**src/rtl/cdc_handshake_tx_if.sv**
```systemverilog
`default_nettype none
// ============================================================================
// Module      : cdc_handshake_tx_if
// Description : Upstream word port plus toggle req/ack crossing for cdc_handshake_tx.
// Revision    : 1.0 - initial release
// ============================================================================
interface cdc_handshake_tx_if #(
  parameter int DATA_WIDTH  = 16,
  parameter int COUNT_WIDTH = 16
);
  logic [DATA_WIDTH-1:0]  data_in;
  logic                   valid_in;
  logic                   ready_out;
  logic [DATA_WIDTH-1:0]  xfer_data_src_clk;
  logic                   xfer_req_src_clk;
  logic                   xfer_ack_dest_clk;
  logic                   done_out;
  logic [COUNT_WIDTH-1:0] xfer_count;
  logic                   proto_err;

  // Sender side of the crossing.
  modport slave (
    input  data_in, valid_in, xfer_ack_dest_clk,
    output ready_out, xfer_data_src_clk, xfer_req_src_clk, done_out, xfer_count, proto_err
  );

  // Upstream producer together with the destination endpoint.
  modport master (
    output data_in, valid_in, xfer_ack_dest_clk,
    input  ready_out, xfer_data_src_clk, xfer_req_src_clk, done_out, xfer_count, proto_err
  );
endinterface
`default_nettype wire

```
**src/rtl/cdc_handshake_tx.sv**
```systemverilog
`default_nettype none
// ============================================================================
// Module      : cdc_handshake_tx
// Description : Source end of a two-phase toggle req/ack word crossing.
// Revision    : 1.0 - initial release
// ============================================================================
module cdc_handshake_tx #(
  parameter int DATA_WIDTH  = 16,
  parameter int COUNT_WIDTH = 16
) (
  input  wire logic          src_clk,
  input  wire logic          rst,
  cdc_handshake_tx_if.slave  bus
);

  typedef enum logic [0:0] {
    ST_IDLE     = 1'b0,
    ST_WAIT_ACK = 1'b1
  } state_t;

  state_t                 state_q, state_d;
  logic [DATA_WIDTH-1:0]  data_q, data_d;
  logic                   req_q, req_d;
  logic                   ack_s1_q, ack_s2_q, ack_prev_q;
  logic                   done_q, done_d;
  logic [COUNT_WIDTH-1:0] xfer_count_q, xfer_count_d;
  logic                   proto_err_q, proto_err_d;
  logic                   ready;

  assign ready = (state_q == ST_IDLE) && !rst;

  always_comb begin
    state_d      = state_q;
    data_d       = data_q;
    req_d        = req_q;
    done_d       = 1'b0;
    xfer_count_d = xfer_count_q;
    proto_err_d  = proto_err_q;
    case (state_q)
      ST_IDLE: begin
        if (bus.valid_in && ready) begin
          data_d  = bus.data_in;
          req_d   = ~req_q;
          state_d = ST_WAIT_ACK;
        end
      end
      ST_WAIT_ACK: begin
        // Ack has caught up with our request toggle: transfer complete.
        if (ack_s2_q == req_q) begin
          state_d      = ST_IDLE;
          done_d       = 1'b1;
          xfer_count_d = xfer_count_q + {{(COUNT_WIDTH-1){1'b0}}, 1'b1};
        end
      end
      default: state_d = ST_IDLE;
    endcase
    // Any ack edge while nothing is outstanding means the two ends disagree.
    if ((state_q == ST_IDLE) && (ack_s2_q != ack_prev_q)) begin
      proto_err_d = 1'b1;
    end
  end

  always_ff @(posedge src_clk) begin
    if (rst) begin
      state_q      <= ST_IDLE;
      data_q       <= '0;
      req_q        <= 1'b0;
      ack_s1_q     <= 1'b0;
      ack_s2_q     <= 1'b0;
      ack_prev_q   <= 1'b0;
      done_q       <= 1'b0;
      xfer_count_q <= '0;
      proto_err_q  <= 1'b0;
    end else begin
      state_q      <= state_d;
      data_q       <= data_d;
      req_q        <= req_d;
      ack_s1_q     <= bus.xfer_ack_dest_clk;
      ack_s2_q     <= ack_s1_q;
      ack_prev_q   <= ack_s2_q;
      done_q       <= done_d;
      xfer_count_q <= xfer_count_d;
      proto_err_q  <= proto_err_d;
    end
  end

  assign bus.ready_out         = ready;
  assign bus.xfer_data_src_clk = data_q;
  assign bus.xfer_req_src_clk  = req_q;
  assign bus.done_out          = done_q;
  assign bus.xfer_count        = xfer_count_q;
  assign bus.proto_err         = proto_err_q;

endmodule
`default_nettype wire

```
**src/flat_wrapper.sv**
```systemverilog
// flat-port wrapper written by rule: the top's interface ports become plain ports
module cdc_handshake_tx_flat 
#(
  parameter int DATA_WIDTH  = 16,
  parameter int COUNT_WIDTH = 16
)
  (src_clk, rst, bus_data_in, bus_valid_in, bus_xfer_ack_dest_clk, bus_ready_out, bus_xfer_data_src_clk, bus_xfer_req_src_clk, bus_done_out, bus_xfer_count, bus_proto_err);
  cdc_handshake_tx_if #(.DATA_WIDTH(DATA_WIDTH), .COUNT_WIDTH(COUNT_WIDTH)) bus_i ();
  input  wire logic src_clk;
  input  wire logic rst;
  input wire logic [$bits(bus_i.data_in)-1:0] bus_data_in;
  input wire logic [$bits(bus_i.valid_in)-1:0] bus_valid_in;
  input wire logic [$bits(bus_i.xfer_ack_dest_clk)-1:0] bus_xfer_ack_dest_clk;
  output wire logic [$bits(bus_i.ready_out)-1:0] bus_ready_out;
  output wire logic [$bits(bus_i.xfer_data_src_clk)-1:0] bus_xfer_data_src_clk;
  output wire logic [$bits(bus_i.xfer_req_src_clk)-1:0] bus_xfer_req_src_clk;
  output wire logic [$bits(bus_i.done_out)-1:0] bus_done_out;
  output wire logic [$bits(bus_i.xfer_count)-1:0] bus_xfer_count;
  output wire logic [$bits(bus_i.proto_err)-1:0] bus_proto_err;
  assign bus_i.data_in = bus_data_in;
  assign bus_i.valid_in = bus_valid_in;
  assign bus_i.xfer_ack_dest_clk = bus_xfer_ack_dest_clk;
  assign bus_ready_out = bus_i.ready_out;
  assign bus_xfer_data_src_clk = bus_i.xfer_data_src_clk;
  assign bus_xfer_req_src_clk = bus_i.xfer_req_src_clk;
  assign bus_done_out = bus_i.done_out;
  assign bus_xfer_count = bus_i.xfer_count;
  assign bus_proto_err = bus_i.proto_err;
  cdc_handshake_tx #(.DATA_WIDTH(DATA_WIDTH), .COUNT_WIDTH(COUNT_WIDTH)) u_core (.src_clk(src_clk), .rst(rst), .bus(bus_i));
endmodule
```
**config.mk**
```make
export PLATFORM = ihp-sg13g2
export DESIGN_NAME = cdc_handshake_tx_flat
export DESIGN_NICKNAME = d
export VERILOG_FILES = /design/src/rtl/cdc_handshake_tx_if.sv /design/src/rtl/cdc_handshake_tx.sv /design/src/flat_wrapper.sv
export SDC_FILE = /design/constraint.sdc
export NUM_CORES = 1
export LEC_CHECK = 0
export BUFFER_PORTS_ARGS = -buffer_cell sg13g2_buf_2
export CELL_PAD_IN_SITES_DETAIL_PLACEMENT = 0
export CELL_PAD_IN_SITES_GLOBAL_PLACEMENT = 2
export CORE_MARGIN = 25
export CORE_UTILIZATION = 25
export CTS_CLUSTER_DIAMETER = 120
export DETAILED_ROUTE_END_ITERATION = 16
export GPL_TIMING_DRIVEN = 0
export PLACE_DENSITY = 0.6
export SYNTH_ARGS = -nofsm -noshare
export SYNTH_HDL_FRONTEND = slang
export SYNTH_SLANG_ARGS = --single-unit
```
**constraint.sdc**
```tcl
create_clock -name src_clk -period 1.3 [get_ports src_clk]
set_input_delay 0.065 -clock src_clk [delete_from_list [all_inputs] [get_ports src_clk]]
set_output_delay 0.065 -clock src_clk [all_outputs]
set_load 0.02 [all_outputs]
```
# == Yosys cells after proc, flatten, opt, wreduce, memory -nomap -nowiden ==
# Cells that the tools add are included.
# totals
reg_bits,39
input_bits,20
out_inout_bits,36
word_cells,25
# classes
addsub,1
n_eq_ne,2
muxes,4
bitwise_logic,2
n_reduce_logical,7
# ops
op,count
"16-bit by 1-bit adder with 16-bit output, second input constant",1
2-bit AND reduction,2
1-bit logical AND,3
1-bit 2-to-1 mux,3
1-bit inverter,2
1-bit one-hot mux with 2 select lines,1
2-bit OR reduction,1
1-bit == test,1
1-bit zero test,1
1-bit != test,1

# == Logic depth before layout (Yosys ltp) ==
# Gate-level depths: netlist (run 1).
# depth
ltp_word,5
mapped_depth,6
mapped_depth_nobuf,4

# == Worst setup path before layout (run 1) ==
# OpenSTA, ideal clock, no wires.
# synth_timing
path_kind,register -> register
from,register u_core.req_q (netlist: u_core.bus.xfer_req_src_clk)
to,register u_core.xfer_count_q[11] (netlist: u_core.bus.xfer_count[11])
setup_ns,0.125
t_arrival_ns,1.023
required_time_ns,1.175
path_slack_ns,0.152
path_stages_with_launch,6
n_path_buf,1
synth_period_minus_slack_ns,1.148
path_cell_list,dfrbpq_1 -> xor2_1 -> or4_1 -> buf_4 -> or3_1 -> a21oi_2
# synth_via
elab_chain_len,2
# synth_rtl
element,line,text
"start, declared",cdc_handshake_tx.sv:23,"logic req_q, req_d;"
"start signal, assigned",cdc_handshake_tx.sv:77,req_q <= req_d;
1-bit == test,cdc_handshake_tx.sv:49,if (ack_s2_q == req_q) begin
2-bit AND reduction (no source line),n/a,
"end signal, assigned",cdc_handshake_tx.sv:82,xfer_count_q <= xfer_count_d;
"end, declared",cdc_handshake_tx.sv:26,"logic [COUNT_WIDTH-1:0] xfer_count_q, xfer_count_d;"
# Every way passes these cells.
# A chain may end at the register's enable or synchronous reset.

# == Worst setup path after layout (run 1) ==
# layout_timing
from,register u_core.state_q
to,register u_core.xfer_count_q[11] (netlist: u_core.bus.xfer_count[11])
# layout_via
elab_chain_len,1
# layout_rtl
element,line,text
"start, declared",cdc_handshake_tx.sv:21,"state_t state_q, state_d;"
"start signal, assigned",cdc_handshake_tx.sv:75,state_q <= state_d;
2-bit AND reduction (no source line),n/a,
# Every way passes these cells.

==> results_dict.tcl, run 1 <==
set metrics [dict create \
    status "complete, no violations" \
    cts_root_buf "buf_4" \
    gp_congestion 0.4824 \
    area_delta_synth_final_pct 32.09 \
    synth_flop_cell "dfrbpq_1" \
    final-instance-count-excl-fill 280 \
    synth-simple-area-share_pct 19.21 \
    grt.total_usage_pct 3.642 \
    max-cap-violations 0 \
    crit_type "flop to flop" \
    final_common_cell "buf_2" \
    drive_above_1_share_pct 26.79 \
    final_cell_mix "buf_2, tiehi, dfrbpq_1" \
    portBuffers 54 \
    vias 1352 \
    ys_seq_area_share_pct 57.95 \
    total_power_mw 2.471 \
    synthesis.instances 165 \
    final_net_count 301 \
    p_leak_nw 523.2 \
    synth_warnings 1 \
    stdcell_area_sq_um 4355 \
    drtAntennaViolNets 0 \
    grt_max_degree 9 \
    clk_pin_slew_ns 0.04 \
    drv_fanout 0 \
    wl_per_cell_microns 24.39 \
    core_area_sq_um 12520 \
    setup_violations 0 \
    rows 29 \
    io_pins 56 \
    min_path_type "input port to flop" \
    cts_tree "built" \
    arrival_ns 1.25 \
    cp_max_fo 8 \
    slew_headroom_pct 89.67 \
    p_switching_mw 0.4137 \
    ys_types 25 \
    p_comb_share_pct 9.0 \
    clock-sinks 39 \
    syn_area_per_cell_sq_um 19.98 \
    dp_cells 264 \
    metal4_length_microns 17 \
    fin_worst_skew_ns 0.005430 \
    finalSetupTns_ns 0 \
    critPathCaptureType "flop" \
    fin_crit_sh_pct 87.90 \
    clock.fmax_mhz 875.1 \
    drt_pre_antenna_iters 3 \
    power_frac_seq_pct 69.2 \
    p_per_area_nw_per_um2 567.5 \
    n_antenna_cell 0 \
    utilization_pct 34.77 \
    cts_made_buffers 9 \
    grt_pass1_wl_microns 10300 \
    hold_viol 0 \
    start_util_pct 26.33 \
    grt_pass1_vias 1477 \
    die_h_microns 164.8 \
    ir_worst_vdd_mv 3.152 \
    startpoint_type "flop" \
    tightestPinTransition_ns 0.2590 \
    synth_comb_area_leader "simple AND/OR/NAND/NOR gates" \
    drt-metal2-wl_microns 3850 \
    synth_compound_area_share_pct 3.632 \
    wl_microns 6830 \
    fillers 843 \
    via_per_inst 4.829 \
    dpl.hpwl_microns 5459 \
    period_minus_slack_ns 1.143 \
    synth_mux_area_share_pct 9.906 \
    drv_slew 0 \
    rsz0062_at_grt "no" \
    power_frac_clock_pct 21.8 \
    placed_area_sq_um 4113 \
    h-tree-depth 3 \
    critPathRequiredTime_ns 1.41 \
    power.internal_mw 2.057 \
    synth_xor_area_share_pct 5.724 \
    floorplan.die_area_sq_um 27170 \
    cts_max_path_buffers 2 \
    drtIter0Drc 38 \
    taps 0 \
    synth_seq_cells 39 \
    clk-insertion-delay-late_ns 0.23 \
    synth_area_sq_um 3297 \
    fp.dieW_microns 164.8 \
    drc 0 \
    antenna_found_initial 0 \
    swShare_pct 16.74 \
    grt_overflow 0 \
    dr_wl_metal3_microns 2963 \
]
==> stage by stage <==
| stage | setup slack [ns] | hold slack (ns) |
|---|---|---|
| global placement | 0.06583 | 0.2191 |
| global route | 0.01807 | 0.00001166 |
| detailed placement | 0.06370 | 0.2210 |
| floorplan | 0.1521 | 0.1551 |
| CTS | 0.04657 | 0.01225 |
| finish | 0.1573 | 0.02722 |
==> registers in the layout, indices dropped and copies added, names as in the netlist <==
name	count
u_core.bus.xfer_req_src_clk	1
u_core.ack_prev_q	1
u_core.bus.proto_err	1
u_core.bus.done_out	1
u_core.ack_s2_q	1
u_core.ack_s1_q	1
u_core.bus.xfer_count	16
u_core.bus.xfer_data_src_clk	16
u_core.state_q	1
==> worst paths after layout <==
kind                                       from                          endpoint  slack (ns)  cells after the start
worst max register to register   u_core.state_q         u_core.bus.xfer_count[11]        0.16                      7
worst min register to register  u_core.ack_s1_q                   u_core.ack_s2_q        0.26                      1
worst min-delay path            bus_data_in[12]  u_core.bus.xfer_data_src_clk[12]        0.03                      2
worst max-delay path             u_core.state_q         u_core.bus.xfer_count[11]        0.16                      7
==> metal layers <==
layer   GRT usage [%]  vias to the layer above  part of all wire (%)
Metal4              0                        0                  0.25
Metal1              -                      778                     -
Metal3          5.706                        6                    43
Metal5              0                        -                     0
Metal2          9.259                      568                    56
==> power by group through the flow <==
stage / logic, mW / clock network [mW] / registers [mW]
floorplan: 0.0998 / 0 / 1.75
global placement: 0.211 / 0 / 1.73
detailed placement: 0.217 / 0 / 1.73
CTS: 0.220 / 0.572 / 1.71
global route: 0.249 / 0.622 / 1.71
finish: 0.223 / 0.539 / 1.71
==> cell families (layout without fill, tap and decap cells) <==
group                  Yosys count  in the layout
other                            1             39
buffers and inverters           15             92
multiplexers                    18             18
XOR/XNOR                        13             13
flip-flops                      39             39
AO/OA/AOI/OAI                   12             12
AND/OR/NAND/NOR                 67             67
==> repair_timing <==
item	CTS	global route
endpoints found under the hold margin	1	5
setup endpoints to repair	0	5
hold buffers	1	5
gates resized for setup	0	4
setup buffers	0	0
==> layout make-up <==
class	count	area, sq um	area share [%]
Tie cell	39	283.0	6.500
Clock buffer	9	130.6	3.000
Sequential cell	39	1912	43.92
Multi-Input combinational cell	110	1268	29.12
Timing Repair Buffer	67	644.1	14.79
Buffer	9	78.02	1.792
Inverter	6	32.66	0.7500
Clock inverter	1	5.443	0.1250
==> Yosys cell counts, types with 2 or more instances <==
cell type	instances	area (sq um)
o21ai_1	6	54.43
nand2_1	6	43.55
buf_1	5	36.29
a21oi_1	4	36.29
nor2b_1	22	199.6
or3_1	2	25.40
inv_1	6	32.66
nor4_1	3	32.66
nor2_1	16	116.1
nand3_1	5	45.36
xor2_1	5	72.58
nor3_1	2	18.14
nor4_2	2	43.55
nand3b_1	3	38.10
dfrbpq_1	39	1911
buf_2	3	27.22
nand4_1	3	32.66
a21oi_2	2	29.03
xnor2_1	8	116.1
mux2_1	18	326.6
==> worst max-delay path, cell delays in order (launching register included) <==
cell and delay (ns):
dfrbpq_1 0.24, nand3_1 0.10, buf_1 0.09, buf_2 0.12, or4_1 0.17, buf_4 0.10
or3_1 0.14, a21oi_2 0.06
(Power assumes the default switching activity.)
==> run 2, diff against run 1 <==
Settings changed: CELL_PAD_IN_SITES_DETAIL_PLACEMENT 0 to not set, CELL_PAD_IN_SITES_GLOBAL_PLACEMENT 2 to not set, PLACE_DENSITY 0.6 to 0.44, SLEW_MARGIN set to 0.
==> results_dict.tcl, run 2 (synthesized netlist as in run 1, its figures left out) <==
set metrics [dict create \
    worstHoldStart "bus_data_in[3]" \
    slew_headroom_pct 88.97 \
    grt_max_degree 9 \
    r2r_cells 5 \
    clock-sinks 39 \
    wl_per_cell_microns 24.83 \
    fin_worst_skew_ns 0.004098 \
    area_delta_synth_final_pct 31.98 \
    taps 0 \
    cts_tree "built" \
    grt_pass1_vias 1426 \
    dpl.hpwl_microns 5465 \
    p_leak_nw 525.4 \
    critPathRequiredTime_ns 1.42 \
    drtAntennaViolNets 0 \
    clock.fmax_mhz 846.9 \
    max_stage_delay_ns 0.23 \
    setup_violations 0 \
    placed_area_sq_um 4113 \
    rows 29 \
    startpoint "u_core.bus.xfer_req_src_clk" \
    rsz0062_at_grt "no" \
    arrival_ns 1.30 \
    final_net_count 301 \
    period_minus_slack_ns 1.181 \
    min_path_type "input port to flop" \
    fillers 834 \
    grt.total_usage_pct 3.623 \
    drv_slew 0 \
    cts_max_path_buffers 2 \
    metal4_length_microns 10 \
    hold_viol 0 \
    cp_top_family "simple AND/OR/NAND/NOR gates" \
    hold_end "u_core.bus.xfer_data_src_clk[3]" \
    startpoint_type "flop" \
    antenna_found_initial 0 \
    critPathCaptureType "flop" \
    drtIter0Drc 47 \
    final_cell_mix "buf_2, tiehi, dfrbpq_1" \
    cts_root_buf "buf_4" \
    vias 1344 \
    p_per_area_nw_per_um2 569.2 \
    io_pins 56 \
    die_h_microns 164.8 \
    fp.dieW_microns 164.8 \
    dr_wl_metal3_microns 3001 \
    drt_pre_antenna_iters 4 \
    worst_path_max_delay_cell "dfrbpq_1" \
    core_area_sq_um 12520 \
    status "complete, no violations" \
    cts_made_buffers 9 \
    ir_worst_vdd_mv 5.655 \
    crit_type "flop to flop" \
    stdcell_area_sq_um 4351 \
    crit_buf_inv 1 \
    clk_pin_slew_ns 0.04 \
    min_path_cells 2 \
    h-tree-depth 3 \
    wl_microns 6953 \
    start_util_pct 26.33 \
    via_per_inst 4.800 \
    drv_fanout 0 \
    tightestPinTransition_ns 0.2765 \
    max-cap-violations 0 \
    portBuffers 54 \
    floorplan.die_area_sq_um 27170 \
    clk-insertion-delay-late_ns 0.23 \
    drt-metal2-wl_microns 3937 \
    finalSetupTns_ns 0 \
    r2r-end "u_core.bus.xfer_count[15]" \
    path_cells "xor2_1, buf_2, nor4_2, nand4_1, mux2_1" \
    gp_congestion 0.4964 \
    grt_overflow 0 \
    n_antenna_cell 0 \
    fin_crit_sh_pct 90.83 \
    final_common_cell "buf_2" \
    drc 0 \
    r2r_start "u_core.bus.xfer_req_src_clk" \
    cp_max_fo 8 \
    drive_above_1_share_pct 26.07 \
    r2r_slack_ns 0.12 \
    grt_pass1_wl_microns 10170 \
]
[run 2: changes by cell type in the layout (fill, tap and decap cells not counted)]
cell   before  now
buf_1       9   11
buf_2      60   58
[run 2: stage by stage]
stage | total power [mW] | worst slack, ns | hold slack (ns) | cells | util (%)
final | 2.477 | 0.1192 | 0.02466 | 280 | 34.74
after global placement | 1.938 | 0.07056 | 0.2180 | 257 | 32.44
after global routing | 2.589 | 0.01364 | 0.001674 | 280 | 34.74
after CTS | 2.499 | 0.05212 | 0.01185 | 275 | 34.06
after detailed placement | 1.944 | 0.06799 | 0.2193 | 264 | 32.85
after floorplan | 1.854 | 0.1521 | 0.1551 | 203 | -
[run 2: how the worst max path moves through the flow]
| stage | slack (ns) | cells past startpoint | to |
|---|---|---|---|
| after global placement | 0.07 | 4 | u_core.bus.xfer_count[15] |
| after floorplan | 0.15 | 5 | u_core.bus.xfer_count[11] |
| after global routing | 0.01 | 5 | u_core.bus.xfer_count[15] |
| final | 0.12 | 5 | u_core.bus.xfer_count[15] |
| after CTS | 0.05 | 6 | u_core.bus.xfer_count[15] |
| after detailed placement | 0.07 | 6 | u_core.bus.xfer_count[15] |
[run 2: power by group]
| group | total (mW) | switching [mW] | internal [mW] |
|---|---|---|---|
| logic | 0.224 | 0.112 | 0.111 |
| registers | 1.71 | 0.0203 | 1.69 |
| clock network | 0.543 | 0.287 | 0.256 |
| total | 2.48 | 0.420 | 2.06 |
[run 2: routing by layer]
| metal | part of all wire [%] | track usage (%) |
|---|---|---|
| Metal2 | 57 | 9.343 |
| Metal5 | 0.029 | 0 |
| Metal4 | 0.14 | 0 |
| Metal3 | 43 | 5.575 |
[run 2: cell type report]
cell class	instances	area, sq um	share of cell area, %
Clock inverter	1	5.443	0.1251
Sequential cell	39	1912	43.95
Tie cell	39	283.0	6.505
Inverter	6	32.66	0.7506
Multi-Input combinational cell	110	1268	29.15
Timing Repair Buffer	67	640.5	14.72
Clock buffer	9	130.6	3.003
Buffer	9	78.02	1.793
[run 2: timing repair]
item | in CTS | in global routing
gates resized for setup | 0 | 2
hold buffers | 1 | 5
endpoints found under the setup margin | 0 | 3
hold endpoints to repair | 1 | 5
setup buffers | 0 | 0
